The PDK used here is ASAP7 with modified .lib files: the timing, capacitance and power values were changed, while the .lef, .gds and wire RC files are unchanged. All results below are for the modified .lib, and differ from what the original PDK gives.

`src/rtl/timer_arbiter.sv`:
```
// timer_arbiter: round-robin sharing of one load/down-count timer between N requesters,
// sequencing LOAD -> COUNT -> DONE for each granted job.
module timer_arbiter #(
  parameter int N  = 4,
  parameter int DW = 8
) (
  input  logic            clk,
  input  logic            rst,
  input  logic [N-1:0]    req,
  input  logic [N*DW-1:0] dur,
  output logic [N-1:0]    grant,
  output logic [N-1:0]    done,
  output logic            busy,
  output logic            tm_pe,
  output logic            tm_ce,
  output logic [DW-1:0]   tm_din,
  input  logic            tm_eq
);
  localparam int IW = $clog2(N);
  localparam logic [1:0] IDLE  = 2'd0;
  localparam logic [1:0] LOAD  = 2'd1;
  localparam logic [1:0] COUNT = 2'd2;
  localparam logic [1:0] DONE  = 2'd3;
  logic [1:0]    state_q, state_d;
  logic [IW-1:0] ptr_q, ptr_d, own_q, own_d, pick, nxt;
  logic [DW-1:0] dur_q, dur_d;
  logic [N-1:0]  oh;
  logic          found;
  // Scan from the far end so the last hit is the first requester at or after ptr.
  always_comb begin
    pick = '0;
    found = 1'b0;
    for (int k = N - 1; k >= 0; k--)
      if (req[(int'(ptr_q) + k) % N]) begin
        pick = IW'((int'(ptr_q) + k) % N);
        found = 1'b1;
      end
  end
  assign nxt = (own_q == IW'(N - 1)) ? '0 : own_q + 1'b1;
  assign oh  = {{(N-1){1'b0}}, 1'b1} << own_q;
  always_comb begin
    state_d = state_q;
    ptr_d = ptr_q;
    own_d = own_q;
    dur_d = dur_q;
    case (state_q)
      IDLE: if (found) begin
        state_d = LOAD;
        own_d = pick;
        dur_d = dur[int'(pick)*DW +: DW];
      end
      LOAD: state_d = COUNT;
      COUNT: if (tm_eq) state_d = DONE;
        else if (!req[own_q]) begin
          state_d = IDLE;
          ptr_d = nxt;
        end
      default: begin
        state_d = IDLE;
        ptr_d = nxt;
      end
    endcase
  end
  always_ff @(posedge clk) begin
    if (!rst) begin
      state_q <= IDLE;
      ptr_q <= '0;
      own_q <= '0;
      dur_q <= '0;
    end else begin
      state_q <= state_d;
      ptr_q <= ptr_d;
      own_q <= own_d;
      dur_q <= dur_d;
    end
  end
  assign busy   = state_q != IDLE;
  assign grant  = busy ? oh : '0;
  assign done   = (state_q == DONE) ? oh : '0;
  assign tm_pe  = state_q == LOAD;
  assign tm_ce  = (state_q == COUNT) && !tm_eq;
  assign tm_din = busy ? dur_q : '0;
endmodule

```
`config.mk`:
```
export PLATFORM = asap7
export DESIGN_NAME = timer_arbiter
export DESIGN_NICKNAME = d
export VERILOG_FILES = /design/src/rtl/timer_arbiter.sv
export SDC_FILE = /design/constraint.sdc
export NUM_CORES = 1
export LEC_CHECK = 0
export BUFFER_PORTS_ARGS = -buffer_cell BUFx2_ASAP7_75t_R
export CAP_MARGIN = 15
export CORE_ASPECT_RATIO = 1.2
export CORE_MARGIN = 0.5
export CORE_UTILIZATION = 30
export CORNER = TC
export DETAILED_ROUTE_END_ITERATION = 8
export GPL_TIMING_DRIVEN = 1
export HOLD_SLACK_MARGIN = 2.0
export PLACE_DENSITY = 0.61
export SLEW_MARGIN = 5
export SYNTH_ARGS = -nofsm -noshare
export SYNTH_HDL_FRONTEND = slang
export SYNTH_SLANG_ARGS = --single-unit
export TC_NLDM_LIB_FILES = /design/modified/asap7sc7p5t_AO_RVT_TT_nldm_211120.lib /design/modified/asap7sc7p5t_INVBUF_RVT_TT_nldm_220122.lib /design/modified/asap7sc7p5t_OA_RVT_TT_nldm_211120.lib /design/modified/asap7sc7p5t_SIMPLE_RVT_TT_nldm_211120.lib /design/modified/asap7sc7p5t_SEQ_RVT_TT_nldm_220123.lib
```
`constraint.sdc`:
```
# times in ps, capacitances in fF
create_clock -name clk -period 740 [get_ports clk]
set_input_delay 74 -clock clk [delete_from_list [all_inputs] [get_ports clk]]
set_output_delay 74 -clock clk [all_outputs]
set_load 5 [all_outputs]
```
`asap7_excerpts/config.mk`:
```
# From asap7/config.mk (excerpt)
# The design's config.mk overrides what is set with ?=.
export DONT_USE_CELLS          = *x1p*_ASAP7* *xp*_ASAP7*
export DONT_USE_CELLS          += SDF* ICG*
export IO_PLACER_H             ?= M4
export IO_PLACER_V             ?= M5
export MIN_ROUTING_LAYER       ?= M2
export MIN_CLK_ROUTING_LAYER   ?= M4
export MAX_ROUTING_LAYER       ?= M7
```
`asap7_excerpts/tech.lef`:
```
# From asap7/lef/asap7_tech_1x_201209.lef (excerpt)
LAYER M1
  TYPE ROUTING ;
  DIRECTION VERTICAL ;
  PITCH 0.036 ;
  WIDTH 0.018 ;
END M1
LAYER M2
  TYPE ROUTING ;
  DIRECTION HORIZONTAL ;
  WIDTH 0.018 ;
  PITCH 0.045 0.036 ;
END M2
LAYER M3
  TYPE ROUTING ;
  DIRECTION VERTICAL ;
  PITCH 0.036 ;
  WIDTH 0.018 ;
END M3
LAYER M4
  TYPE ROUTING ;
  DIRECTION HORIZONTAL ;
  PITCH 0.048 ;
  WIDTH 0.024 ;
END M4
LAYER M5
  TYPE ROUTING ;
  DIRECTION VERTICAL ;
  PITCH 0.048 ;
  WIDTH 0.024 ;
END M5
LAYER M6
  TYPE ROUTING ;
  DIRECTION HORIZONTAL ;
  PITCH 0.064 ;
  WIDTH 0.032 ;
END M6
LAYER M7
  TYPE ROUTING ;
  DIRECTION VERTICAL ;
  PITCH 0.064 ;
  WIDTH 0.032 ;
  TYPE ROUTING ;
  DIRECTION VERTICAL ;
END M7
# From asap7/lef/asap7sc7p5t_28_R_1x_220121a.lef (excerpt)
SITE asap7sc7p5t
  CLASS CORE ;
  SIZE 0.054 BY 0.270 ;
END asap7sc7p5t
```
`asap7_excerpts/setRC.tcl`:
```
# From asap7/setRC.tcl (excerpt)
# kohm/um and fF/um, for estimates until the routed wires are extracted.
set_layer_rc -layer M2 -resistance 4.62311E-02 -capacitance 1.84542E-01
set_layer_rc -layer M3 -resistance 3.63251E-02 -capacitance 1.53955E-01
set_layer_rc -layer M4 -resistance 2.03083E-02 -capacitance 1.89434E-01
set_layer_rc -layer M5 -resistance 1.93005E-02 -capacitance 1.71593E-01
set_layer_rc -layer M6 -resistance 1.18619E-02 -capacitance 1.76146E-01
set_layer_rc -layer M7 -resistance 1.25311E-02 -capacitance 1.47030E-01
set_wire_rc -signal -resistance 3.23151E-02 -capacitance 1.73323E-01
set_wire_rc -clock -resistance 5.13971E-02 -capacitance 1.44549E-01
```
`asap7_excerpts/modified/cells.lib`:
```
/* modified .lib (not the original values) */
/* Excerpt of the modified library that the flow read. Cells: for some kinds of gate, the type with
   the most total area after synthesis of run 1. It also covers part of the worst setup path after
   layout of run 1. Delay tables are given for some arcs of that path, cut to the rows and columns
   near its slews and loads. Further tables are examples, with their first few index points only.
   Units and nominal conditions, the same in each file, are given once. Other cells, attributes and
   tables are omitted. */
/* /design/modified/asap7sc7p5t_AO_RVT_TT_nldm_211120.lib (modified) */
library (asap7sc7p5t_AO_RVT_TT_nldm_211120) {
  delay_model : table_lookup;
  capacitive_load_unit (1,ff);
  leakage_power_unit : "1pW";
  time_unit : "1ps";
  voltage_unit : "1V";
  input_threshold_pct_fall : 50;
  input_threshold_pct_rise : 50;
  nom_voltage : 0.7;
  output_threshold_pct_fall : 50;
  output_threshold_pct_rise : 50;
  slew_lower_threshold_pct_fall : 10;
  slew_lower_threshold_pct_rise : 10;
  slew_upper_threshold_pct_fall : 90;
  slew_upper_threshold_pct_rise : 90;
  lu_table_template (delay_template_7x7_x1) {
    variable_1 : input_net_transition;
    variable_2 : total_output_net_capacitance;
  }
  power_lut_template (power_template_7x7_x1) {
    variable_1 : input_transition_time;
    variable_2 : total_output_net_capacitance;
  }
  cell (AO221x1_ASAP7_75t_R) {
    area : 0.1458;
    leakage_power () {
      value : 49.9101;
    }
    pin (Y) {
      direction : output;
      function : "(A1 * A2) + (B1 * B2) + (C)";
      timing () {
        related_pin : "A1";
        timing_sense : positive_unate;
        timing_type : combinational;
        cell_rise (delay_template_7x7_x1) {
          index_1 ("5, 10");
          index_2 ("0.72, 1.44");
          values ( \
            "29.425, 33.798", \
            "31.0807, 35.4499" \
          );
        }
      }
      internal_power () {
        related_pin : "C";
        when : "(!A1 * !A2 * !B1 * !B2)";
        rise_power (power_template_7x7_x1) {
          index_1 ("5, 10");
          index_2 ("0.72, 1.44");
          values ( \
            "0.0812, 0.0844649", \
            "0.0792491, 0.0823739" \
          );
        }
      }
    }
    pin (A1) {
      direction : input;
      capacitance : 0.604045;
    }
    pin (A2) {
      direction : input;
      capacitance : 0.560136;
    }
    pin (B1) {
      direction : input;
      capacitance : 0.66283;
    }
    pin (B2) {
      direction : input;
      capacitance : 0.620741;
    }
    pin (C) {
      direction : input;
      capacitance : 0.616522;
    }
  }
}
/* /design/modified/asap7sc7p5t_INVBUF_RVT_TT_nldm_220122.lib (modified) */
library (asap7sc7p5t_INVBUF_RVT_TT_nldm_211120) {
  lu_table_template (delay_template_7x7_x1) {
    variable_1 : input_net_transition;
    variable_2 : total_output_net_capacitance;
  }
  cell (BUFx2_ASAP7_75t_R) {
    area : 0.0729;
    leakage_power () {
      value : 84.5841;
    }
    pin (Y) {
      direction : output;
      function : "A";
      timing () {
        related_pin : "A";
        timing_sense : positive_unate;
        timing_type : combinational;
        cell_rise (delay_template_7x7_x1) {
          index_1 ("5, 10");
          index_2 ("1.44, 2.88, 5.76");
          values ( \
            "21.0811, 25.2085, 32.646", \
            "23.294, 27.3347, 34.9085" \
          );
        }
      }
    }
    pin (A) {
      direction : input;
      capacitance : 0.683877;
    }
  }
  cell (INVx1_ASAP7_75t_R) {
    area : 0.04374;
    leakage_power () {
      value : 28.6489;
    }
    pin (Y) {
      direction : output;
      function : "!A";
      timing () {
        related_pin : "A";
        timing_sense : negative_unate;
        timing_type : combinational;
        cell_rise (delay_template_7x7_x1) {
          index_1 ("5, 10, 20");
          index_2 ("5.76, 11.52, 23.04");
          values ( \
            "37.4961, 69.0706, 132.168", \
            "39.9458, 71.5037, 134.516", \
            "45.1159, 76.5081, 139.703" \
          );
        }
      }
    }
    pin (A) {
      direction : input;
      capacitance : 0.886497;
    }
  }
}
/* /design/modified/asap7sc7p5t_OA_RVT_TT_nldm_211120.lib (modified) */
library (asap7sc7p5t_OA_RVT_TT_nldm_211120) {
  lu_table_template (delay_template_7x7_x1) {
    variable_1 : input_net_transition;
    variable_2 : total_output_net_capacitance;
  }
  power_lut_template (power_template_7x7_x1) {
    variable_1 : input_transition_time;
    variable_2 : total_output_net_capacitance;
  }
  cell (OA211x2_ASAP7_75t_R) {
    area : 0.11664;
    leakage_power () {
      value : 95.0676;
    }
    pin (Y) {
      direction : output;
      function : "(A1 * B * C) + (A2 * B * C)";
      timing () {
        related_pin : "A1";
        timing_sense : positive_unate;
        timing_type : combinational;
        cell_rise (delay_template_7x7_x1) {
          index_1 ("5, 10, 20");
          index_2 ("1.44, 2.88");
          values ( \
            "19.7974, 22.948", \
            "20.8577, 24.0124", \
            "23.1869, 26.3301" \
          );
        }
      }
      internal_power () {
        related_pin : "C";
        when : "(!A1 * A2 * B)";
        rise_power (power_template_7x7_x1) {
          index_1 ("5, 10");
          index_2 ("1.44, 2.88");
          values ( \
            "0.138663, 0.143217", \
            "0.13721, 0.141868" \
          );
        }
      }
    }
    pin (A1) {
      direction : input;
      capacitance : 0.590591;
    }
    pin (A2) {
      direction : input;
      capacitance : 0.625459;
    }
    pin (B) {
      direction : input;
      capacitance : 0.476513;
    }
    pin (C) {
      direction : input;
      capacitance : 0.489389;
    }
  }
}
/* /design/modified/asap7sc7p5t_SIMPLE_RVT_TT_nldm_211120.lib (modified) */
library (asap7sc7p5t_SIMPLE_RVT_TT_nldm_211120) {
  lu_table_template (delay_template_7x7_x1) {
    variable_1 : input_net_transition;
    variable_2 : total_output_net_capacitance;
  }
  cell (AND2x2_ASAP7_75t_R) {
    area : 0.08748;
    leakage_power () {
      value : 98.8588;
    }
    pin (Y) {
      direction : output;
      function : "(A * B)";
      timing () {
        related_pin : "A";
        timing_sense : positive_unate;
        timing_type : combinational;
        cell_fall (delay_template_7x7_x1) {
          index_1 ("40, 80");
          index_2 ("2.88, 5.76, 11.52");
          values ( \
            "25.3884, 29.2252, 36.2562", \
            "32.7221, 36.7474, 43.8699" \
          );
        }
      }
      timing () {
        related_pin : "B";
        timing_sense : positive_unate;
        timing_type : combinational;
        cell_rise (delay_template_7x7_x1) {
          index_1 ("40, 80, 160");
          index_2 ("1.44, 2.88");
          values ( \
            "21.0136, 23.6534", \
            "25.8662, 28.5347", \
            "32.2457, 35.061" \
          );
        }
      }
    }
    pin (A) {
      direction : input;
      capacitance : 0.584824;
    }
    pin (B) {
      direction : input;
      capacitance : 0.63685;
    }
  }
  cell (NAND2x1_ASAP7_75t_R) {
    area : 0.08748;
    leakage_power () {
      value : 46.5301;
    }
    pin (Y) {
      direction : output;
      function : "(!A) + (!B)";
      timing () {
        related_pin : "A";
        timing_sense : negative_unate;
        timing_type : combinational;
        cell_rise (delay_template_7x7_x1) {
          index_1 ("5, 10, 20");
          index_2 ("0.72, 1.44");
          values ( \
            "11.311, 14.542", \
            "13.1808, 16.5179", \
            "17.1683, 20.4424" \
          );
        }
      }
    }
    pin (A) {
      direction : input;
      capacitance : 1.00008;
    }
    pin (B) {
      direction : input;
      capacitance : 1.00023;
    }
  }
  cell (NOR2x1_ASAP7_75t_R) {
    area : 0.08748;
    leakage_power () {
      value : 40.2108;
    }
    pin (Y) {
      direction : output;
      function : "(!A * !B)";
      timing () {
        related_pin : "A";
        timing_sense : negative_unate;
        timing_type : combinational;
        cell_rise (delay_template_7x7_x1) {
          index_1 ("5, 10, 20");
          index_2 ("0.72, 1.44");
          values ( \
            "11.3003, 14.7164", \
            "13.1311, 16.5741", \
            "16.0377, 19.869" \
          );
        }
      }
    }
    pin (A) {
      direction : input;
      capacitance : 1.43194;
    }
    pin (B) {
      direction : input;
      capacitance : 1.45457;
    }
  }
  cell (OR3x1_ASAP7_75t_R) {
    area : 0.08748;
    leakage_power () {
      value : 45.4418;
    }
    pin (Y) {
      direction : output;
      function : "(A) + (B) + (C)";
      timing () {
        related_pin : "A";
        timing_sense : positive_unate;
        timing_type : combinational;
        cell_rise (delay_template_7x7_x1) {
          index_1 ("5, 10");
          index_2 ("0.72, 1.44, 2.88");
          values ( \
            "10.5107, 12.9284, 17.5228", \
            "11.8345, 14.2476, 18.8492" \
          );
        }
      }
    }
    pin (A) {
      direction : input;
      capacitance : 0.692066;
    }
    pin (B) {
      direction : input;
      capacitance : 0.647083;
    }
    pin (C) {
      direction : input;
      capacitance : 0.647417;
    }
  }
  cell (XOR2x2_ASAP7_75t_R) {
    area : 0.16038;
    leakage_power () {
      value : 157.935;
    }
    pin (Y) {
      direction : output;
      function : "(A * !B) + (!A * B)";
      timing () {
        related_pin : "A";
        timing_sense : positive_unate;
        timing_type : combinational;
        when : "!B";
        cell_rise (delay_template_7x7_x1) {
          index_1 ("5, 10, 20");
          index_2 ("1.44, 2.88");
          values ( \
            "23.0693, 26.9818", \
            "24.2774, 28.1872", \
            "26.5175, 30.409" \
          );
        }
      }
    }
    pin (A) {
      direction : input;
      capacitance : 1.2155;
    }
    pin (B) {
      direction : input;
      capacitance : 1.28308;
    }
  }
}
/* /design/modified/asap7sc7p5t_SEQ_RVT_TT_nldm_220123.lib (modified) */
library (asap7sc7p5t_SEQ_RVT_TT_nldm_220123) {
  lu_table_template (delay_template_7x7) {
    variable_1 : input_net_transition;
    variable_2 : total_output_net_capacitance;
  }
  power_lut_template (passive_power_template_7x1) {
    variable_1 : input_transition_time;
  }
  cell (DFFHQNx1_ASAP7_75t_R) {
    area : 0.2916;
    leakage_power () {
      value : 153.924;
    }
    pin (QN) {
      direction : output;
      function : "IQN";
      timing () {
        related_pin : "CLK";
        timing_sense : non_unate;
        timing_type : rising_edge;
        cell_fall (delay_template_7x7) {
          index_1 ("20, 40");
          index_2 ("5.76, 11.52");
          values ( \
            "64.9265, 82.4651", \
            "69.7119, 87.2635" \
          );
        }
      }
    }
    pin (CLK) {
      direction : input;
      capacitance : 0.612409;
      internal_power () {
        when : "(!D * !QN)";
        fall_power (passive_power_template_7x1) {
          index_1 ("5, 10, 20");
          values ( \
            "0.344302, 0.342243, 0.338704" \
          );
        }
      }
    }
    pin (D) {
      direction : input;
      capacitance : 0.72088;
    }
    ff (IQN,IQNN) {
      clocked_on : "CLK";
      next_state : "!D";
    }
  }
}
```
The following results are with the modified .lib, not the original.
* Cells and area after synthesis of run 1, for the excerpt's cell types
Cells by type:
- DFFHQNx1 | count 14, total area 4.082 sq um
- OA211x2 | count 26, total area 3.033 sq um
- AO221x1 | count 9, total area 1.312 sq um
- AND2x2 | count 12, total area 1.050 sq um
- INVx1 | count 20, total area 0.875 sq um
- BUFx2 | count 9, total area 0.656 sq um
- NAND2x1 | count 4, total area 0.350 sq um
- NOR2x1 | count 4, total area 0.350 sq um
- OR3x1 | count 4, total area 0.350 sq um
- XOR2x2 | count 1, total area 0.160 sq um
- types not in the excerpt (11) | count 50, total area 5.817 sq um
- all cells | count 153, total area 18.035 sq um

* Slew, load and delay along the final worst setup path of run 1
With extracted wires. A load is pins plus wire; the timer also models wire resistance, so a delay can differ from the table's value at that load.
Start of the path: path type reg-to-output, launch clock arrival 54.9 ps
Arc by arc:
- DFFHQNx1 | arc CLK->QN, edges rise->fall, wire delay to the input 0.0 ps, input slew 33.3 ps, fanout 6, load capacitance 6.00 fF, arc delay 68.6 ps
- AND2x2 | arc A->Y, edges fall->fall, wire delay to the input 0.6 ps, input slew 48.0 ps, fanout 6, load capacitance 5.48 fF, arc delay 29.8 ps
- INVx1 | arc A->Y, edges fall->rise, wire delay to the input 1.2 ps, input slew 18.7 ps, fanout 13, load capacitance 10.28 fF, arc delay 68.3 ps
- AND2x2 | arc B->Y, edges rise->rise, wire delay to the input 1.8 ps, input slew 134.9 ps, fanout 1, load capacitance 0.76 fF, arc delay 28.9 ps
- BUFx2 | arc A->Y, edges rise->rise, wire delay to the input 0.1 ps, input slew 9.2 ps, fanout 1, load capacitance 5.18 fF, arc delay 32.7 ps
End of the path: arrival 287.4 ps, required time 666.0 ps, path slack 378.6 ps

The following results are with the modified .lib, not the original.
==> results of run 1 <==
[per-stage QoR]
stage	util	total power [mW]	instances
final	0.3960	0.07037	264
after global routing	0.3960	0.07328	264
after CTS	0.3960	0.07069	264
after detailed placement	0.3923	0.06000	261
after global placement	0.3923	0.05986	261
after floorplan	-	0.05280	153
[area by class of cell]
type / count / share of cell area
Multi-Input combinational cell: 106 / 0.5163
Clock buffer: 3 / 0.009398
Inverter: 22 / 0.04261
Sequential cell: 14 / 0.1754
Timing Repair Buffer: 57 / 0.1786
Tap cell: 62 / 0.07769
[power by group through the flow]
stage	combinational, mW	sequential, mW	clock (mW)
2_1_floorplan	0.0330	0.0198	0
3_3_place_gp	0.0383	0.0215	0
3_5_place_dp	0.0385	0.0215	0
4_1_cts	0.0384	0.0209	0.0113
5_1_grt	0.0401	0.0212	0.0119
6_report	0.0382	0.0210	0.0111
[layout by cell type (no fill, tap or decap), types with 8 or more instances in the layout]
| master | netlist | routed |
|---|---|---|
| OA31x2 | 8 | 8 |
| AO21x1 | 12 | 12 |
| AND3x1 | 10 | 10 |
| OA21x2 | 10 | 10 |
| DFFHQNx1 | 14 | 14 |
| AND2x2 | 12 | 12 |
| OA211x2 | 26 | 26 |
| INVx1 | 20 | 20 |
| AO221x1 | 9 | 9 |
| BUFx2 | 9 | 60 |
[registers in the layout, summed over array words and instances (netlist names)]
name	flops
dur_q	8
own_q	2
ptr_q	2
state_q	2
[metal layers]
layer  global-route usage  wire (um)  vias up
M7                      0          0        -
M6                      0          0        0
M5                0.03041         25        0
M4                0.01440         20       44
M3                 0.1247        190      101
M2                 0.1372        159      840
M1                      -          -      665
[kinds of logic (layout without fill, tap and decap cells)]
| family | Yosys count | in the layout | share of synthesized area |
|---|---|---|---|
| compound gates | 67 | 67 | 0.4705 |
| simple gates | 38 | 38 | 0.1867 |
| buf+inv | 33 | 82 | 0.1075 |
| flops | 14 | 14 | 0.2264 |
| xor+xnor | 1 | 1 | 0.008892 |
[path summary, 6_finish.rpt]
path	from	end	slack, ps	cells after the start
max	state_q[1]	tm_din[1]	379	4
min	rst	state_q[1]	45	2
max reg2reg	ptr_q[1]	dur_q[0]	450	5
min reg2reg	dur_q[4]	dur_q[4]	76	2
==> results.toml, run 1 <==
[placement]
hpwl_um = 332.4
place_ws_ps = 392.4
place_congestion = 0.4821
portBuffers = 57
placed_area_um2 = 23.05

[cts]
cts_setup_buffers = 0
clockRootBuffer = "BUFx2"
ctsHoldBuffers = 0
tritoncts = "built"
cts_inserted_buffers = 3
cts.repair.resized = 0
clk_pin_slew_ps = 33
clockBufferDepth = 2
cts_htree_levels = 1
clock_latency_ps = 55
cts_sinks = 14

[timing]
tightest_slew_ps = 134.9
slew_headroom = 0.5783
setup_slack_ps = 378.6
finalCritPeriodShare = 0.4884
tns_ps = 0
rsz0062_at_grt = "false"
skew_ps = 3.990
maxSlewViolCount = 0
whs_ps = 45.15
fmax_ghz = 2.767
fin_crit_ps = 361.4
hold_viol = 0
setup_viol = 0

[die]
core_area_um2 = 58.76
start_util = 0.3069
rows = 31
die_y_um = 9.494
io_pins = 58
dieArea_um2 = 76.69
die_x_um = 8.078

[grt]
grt_pass1_wl_um = 615
grt_max_degree = 17
grt_pass1_vias = 1489
track_usage = 0.06308
gr-total-overflow = 0

[route]
drtIter0Drc = 55
drc_errors = 0
drt_wl_total_um = 396
num_vias = 1650
dr.pass1.iters = 2
ant_nets = 0
vias_per_cell = 6.250
wl_per_cell_um = 1.500

[logic_synthesis]
synth_most_common_cell = "OA211x2"
synth_area_leaders = "DFFHQNx1 23%, OA211x2 17%, OA31x2 9.7%, AO221x1 7.3%, AND2x2 5.8%"
yosysSeqAreaShare = 0.2264
ys_warn_count = 1
syn_inst = 153
synthDistinctLibCells = 21
syn-mean-instance-area_um2 = 0.1179
synth_top_area_share = 0.2264
synth_top_cell_by_area = "DFFHQNx1"
async_reset_ff_frac = 0
synthesis.nets = 192
synth.top_cells.by_count = "26 x OA211x2, 20 x INVx1, 14 x DFFHQNx1"
ys.flop_type = "DFFHQNx1"
netlist_area_um2 = 18.04
synth_seq_cells = 14

[setup_path]
crit_type = "reg -> out"
cp.arrival_ps = 287
crit_path_frequent_cell = "AND2x2"
path_max_fanout = 13
slowest_delay_ps = 69
crit_path_top_delay_cell = "DFFHQNx1"
path_delay_family = "buffers and inverters"
cp_cell_sequence = "AND2x2, INVx1, AND2x2, BUFx2"
cp-end-kind = "primary output"
cp_num_buf_inv = 2
cp.required_ps = 666
critPathLaunchType = "flip-flop"

[cells_and_area]
area_growth_pct = 29.03
fillers = 343
diodes = 0
regArea_um2 = 4.082
fin_area_um2 = 23.27
final_nets = 243
multi_input_comb_area_um2 = 12.01
drive_above_1_share = 0.5941

[power]
irDropWorstVdd_v = 0.0005382
p_leak_nw = 11.73
p_per_area_nw_per_um2 = 3024
pwr-share-clk = 0.158
p_int_uw = 35.79
switchingPower_uw = 34.58
seqPwrFrac = 0.298
swShare = 0.4913
pwr-share-comb = 0.543

[flow_run]
drv_cap = 0

[min_path]
hold_path.class = "in -> reg"

[status]
status = "completed"
No activity file was read; power rests on OpenSTA's default activity.
==> inputs of run 2 (changes only) <==
PLACE_DENSITY = 0.63   (was 0.61)
clock period = 325 ps   (was 740 ps; I/O delays follow)
The following results are with the modified .lib, not the original.
==> run 2 against run 1 <==
  * First-iteration DRC count grew 11%
  * Register-to-register slack got worse by 400 ps
  * Sequential cell count is the same
  * Final cell count grew 1.1%
  * Hold slack got worse by 31 ps
  * Clock power grew 140%
  * Clock skew rose by 1.3 ps
  * Power increased by 130%
  * Critical path type unchanged
  * Critical endpoint is now grant[0]
==> results.toml, run 2 (same netlist as run 1, synthesis figures left out) <==
[route]
wl_per_cell_um = 1.536
vias_per_cell = 6.296
drc_errors = 0
num_vias = 1681
ant_nets = 0
drtIter0Drc = 61
dr.pass1.iters = 2
drt_wl_total_um = 410

[cts]
clk_pin_slew_ps = 37
cts_setup_buffers = 0
cts_htree_levels = 1
cts_sinks = 14
tritoncts = "built"
clock_latency_ps = 57
clockRootBuffer = "BUFx2"
cts_inserted_buffers = 3
clockBufferDepth = 2

[power]
pwr-share-clk = 0.164
seqPwrFrac = 0.293
swShare = 0.4949
p_leak_nw = 11.99
p_int_uw = 81.99
pwr-share-comb = 0.543
p_per_area_nw_per_um2 = 6899
irDropWorstVdd_v = 0.001426
switchingPower_uw = 80.34

[cells_and_area]
drive_above_1_share = 0.6049
diodes = 0
final_nets = 246
final_common_cell = "BUFx2"
multi_input_comb_area_um2 = 12.01
area_growth_pct = 30.48
fillers = 337
regArea_um2 = 4.082
final_cell_mix = "61 x BUFx2, 26 x OA211x2, 19 x INVx1"
regMostFlops = "dur_q"
largest_register_ffs = 8

[timing]
skew_ps = 5.296
setup_slack_ps = 36.32
rsz0062_at_grt = "false"
hold_viol = 0
tightest_slew_ps = 130.3
maxSlewViolCount = 0
finalCritPeriodShare = 0.8883
tns_ps = 0
fin_crit_ps = 288.7
fmax_ghz = 3.464
slew_headroom = 0.5928
setup_viol = 0

[min_path]
min_from = "tm_eq"
holdPathEnd = "state_q[0]"
hold_path.class = "in -> reg"
hold_path_depth = 3

[die]
dieArea_um2 = 76.69
start_util = 0.3069
die_x_um = 8.078
io_pins = 58
core_area_um2 = 58.76
die_y_um = 9.494
rows = 31

[setup_path]
path_max_fanout = 13
cp_cell_sequence = "AND2x2, INVx2, AND3x1, BUFx2"
crit_type = "reg -> out"
cp_num_buf_inv = 2
crit_path_top_delay_cell = "DFFHQNx1"
slowest_delay_ps = 70
cp.required_ps = 293
cp-end-kind = "primary output"
rrSetupSlack_ps = 46
crit-reg2reg-capture = "dur_q[3]"
reg2reg_from = "ptr_q[1]"
critPathLaunchType = "flip-flop"
cp.arrival_ps = 256
path_delay_family = "buffers and inverters"
rr_worst_depth = 5

[placement]
place_ws_ps = 53.18
portBuffers = 57
hpwl_um = 335.8
place_congestion = 0.4852

[flow_run]
drv_cap = 0

[grt]
track_usage = 0.06820
grt_max_degree = 17
grt_pass1_vias = 1618
grt_pass1_wl_um = 675
gr-total-overflow = 0

[status]
status = "completed"
run 2: worst min-delay path, cell delays in order:
cell,delay (ps)
BUFx2,21
OA211x2,24
OA21x2,12
run 2: cell type report:
type                       instances  share of cell area
clock buffer                       3            0.009294
inverter                          22             0.04275
multi-input combinational        106              0.5105
sequential                        14              0.1735
tap                               62             0.07683
timing repair buffer              60              0.1871
run 2: timing repair:
action | CTS | global route
hold endpoints to repair | 1 | 0
endpoints found under the setup margin | 0 | 12
resized for setup | 0 | 1
hold buffers | 1 | 0
run 2: through the flow:
stage | hold WS (ps) | utilization | instances | total power [mW] | instance area, um^2
3_5_place_dp | 66.30 | 0.3953 | 263 | 0.1372 | 23.23
6_report | 14.32 | 0.4005 | 267 | 0.1623 | 23.53
4_1_cts | 12.67 | 0.4002 | 267 | 0.1633 | 23.52
5_1_grt | 10.10 | 0.4005 | 267 | 0.1694 | 23.53
2_1_floorplan | 32.80 | - | 153 | 0.1202 | 18.04
3_3_place_gp | 65.94 | 0.3953 | 263 | 0.1368 | 23.23
run 2: how the worst max path moves through the flow:
stage | start | to | slack, ps | cells after the start
2_1_floorplan | ptr_q[1] | dur_q[0] | 54 | 7
3_3_place_gp | ptr_q[0] | dur_q[5] | 56 | 5
3_5_place_dp | ptr_q[1] | dur_q[3] | 53 | 5
4_1_cts | state_q[1] | tm_din[3] | 0.7 | 4
5_1_grt | state_q[1] | tm_din[3] | 25 | 4
6_report | state_q[1] | grant[0] | 36 | 4
run 2: routing by layer:
layer / track usage / wire length, um / share of wire / vias to the layer above
M1: - / - / - / 671
M2: 0.1372 / 154 / 0.38 / 873
M3: 0.1458 / 210 / 0.51 / 93
M4: 0.01493 / 20 / 0.049 / 44
M5: 0.03213 / 24 / 0.059 / 0
M6: 0 / 0 / 0 / 0
M7: 0 / 0 / 0 / -
run 2: power by group through the flow:
stage,Combinational (mW),Sequential [mW],Clock [mW]
finish,0.0882,0.0475,0.0267
global route,0.0926,0.0481,0.0288
CTS,0.0885,0.0476,0.0273
detailed placement,0.0882,0.0490,0
global placement,0.0880,0.0488,0
floorplan,0.0750,0.0452,0
==> inputs of run 3 (changes only) <==
MAX_ROUTING_LAYER = M5   (was default)
TNS_END_PERCENT = 30   (was default)
The following results are with the modified .lib, not the original.
==> run 3 against run 2 <==
  * Clock power down 3%
  * Critical path depth stayed put
  * Fmax is 0.99% higher
  * Global-route usage increased by 1.8 points
  * First-iteration DRC count is 33% higher
  * Largest power group unchanged
  * Combinational power is essentially flat
==> results.toml, run 3 (same netlist as run 1, synthesis figures left out) <==
[cells_and_area]
final_common_cell = "BUFx2"
multi_input_comb_area_um2 = 12.01
regMostFlops = "dur_q"
post-route-util = 0.4005
regArea_um2 = 4.082
fillers = 326
diodes = 0
largest_register_ffs = 8
drive_above_1_share = 0.6049
final_nets = 246
final_cell_mix = "61 x BUFx2, 26 x OA211x2, 19 x INVx1"
area_growth_pct = 30.48

[power]
p_int_uw = 82.01
p_per_area_nw_per_um2 = 6878
irDropWorstVdd_v = 0.001585
pwr-share-comb = 0.545
pwr-share-clk = 0.161
p_leak_nw = 11.99
switchingPower_uw = 79.83
seqPwrFrac = 0.294
swShare = 0.4932

[placement]
place_congestion = 0.5167
portBuffers = 57
place_ws_ps = 53.27
hpwl_um = 333.2

[grt]
gr-total-overflow = 0
grt_max_degree = 17
grt_pass1_wl_um = 656
track_usage = 0.08610
grt_pass1_vias = 1547

[cts]
cts_sinks = 14
cts_htree_levels = 1
clockBufferDepth = 2
clk_pin_slew_ps = 35
clock_latency_ps = 55
clockRootBuffer = "BUFx2"
cts_inserted_buffers = 3
tritoncts = "built"

[die]
rows = 31
die_x_um = 8.078
core_area_um2 = 58.76
dieArea_um2 = 76.69
start_util = 0.3069
die_y_um = 9.494
io_pins = 58

[route]
drc_errors = 0
num_vias = 1635
wl_m2_um = 158
ant_nets = 0
vias_per_cell = 6.124
dr.pass1.iters = 3
wl_m4_um = 18
drt_wl_total_um = 408
wl_m3_um = 201
drtIter0Drc = 81
wl_per_cell_um = 1.528

[timing]
skew_ps = 4.666
fmax_ghz = 3.498
fin_crit_ps = 285.9
tns_ps = 0
finalCritPeriodShare = 0.8795
tightest_slew_ps = 128.7
hold_viol = 0
setup_slack_ps = 39.15
maxSlewViolCount = 0
rsz0062_at_grt = "false"
setup_viol = 0
slew_headroom = 0.5979

[min_path]
hold_path.class = "in -> reg"

[setup_path]
cp.arrival_ps = 253
cp-end-kind = "primary output"
critPathLaunchType = "flip-flop"
cp.required_ps = 293
crit_path_top_delay_cell = "DFFHQNx1"
path_max_fanout = 13
slowest_delay_ps = 69
cp_cell_sequence = "AND2x2, INVx2, AND3x1, BUFx2"
crit_type = "reg -> out"

[flow_run]
drv_cap = 0

[status]
status = "completed"
-- run 3: cell counts in the layout (fill, tap and decap cells not counted) --
Identical to the previous run, type by type.
-- run 3: critical path, delay by kind of cell, from the launching register on --
family / cells / cell delay (ps)
and+or+nand+nor: 2 / 54
buffers and inverters: 2 / 73
DFF: 1 / 69
-- run 3: final cells by class --
type,instances,share of cell area
clock buffer,3,0.009294
timing repair buffer,60,0.1871
sequential,14,0.1735
inverter,22,0.04275
multi-input combinational,106,0.5105
tap,62,0.07683
-- run 3: worst paths after layout --
check | start | end | slack, ps | depth (start not counted)
worst max-delay path | state_q[1] | grant[2] | 39 | 4
worst min-delay path | tm_eq | state_q[0] | 15 | 3
worst max register to register | ptr_q[1] | dur_q[7] | 45 | 5
worst min register to register | dur_q[4] | dur_q[4] | 76 | 2
-- run 3: routing by layer --
metal | up-vias | share of wire | GRT usage
M6 | 0 | 0 | -
M7 | - | 0 | -
M1 | 671 | - | -
M5 | 0 | 0.071 | 0.03442
M4 | 41 | 0.044 | 0.01333
M3 | 85 | 0.49 | 0.1340
M2 | 838 | 0.39 | 0.1409
-- run 3: stage by stage --
stage / hold slack, ps / cell area [um^2] / power (mW) / std cells
2_1_floorplan: 32.80 / 18.04 / 0.1202 / 153
3_5_place_dp: 66.34 / 23.23 / 0.1373 / 263
3_3_place_gp: 65.94 / 23.23 / 0.1368 / 263
6_report: 15.49 / 23.53 / 0.1618 / 267
5_1_grt: 11.45 / 23.53 / 0.1690 / 267
4_1_cts: 13.49 / 23.52 / 0.1630 / 267
-- run 3: power groups by stage --
stage / clock network [mW] / registers [mW] / logic [mW]
floorplan: 0 / 0.0452 / 0.0750
global placement: 0 / 0.0488 / 0.0880
detailed placement: 0 / 0.0491 / 0.0882
CTS: 0.0269 / 0.0477 / 0.0884
global route: 0.0286 / 0.0483 / 0.0921
finish: 0.0260 / 0.0476 / 0.0882
-- run 3: repair_timing --
item,CTS,global route
endpoints found under the hold margin,1,0
setup endpoints to repair,0,12
gates resized for setup,0,1
setup buffers,0,0
hold buffers,1,0
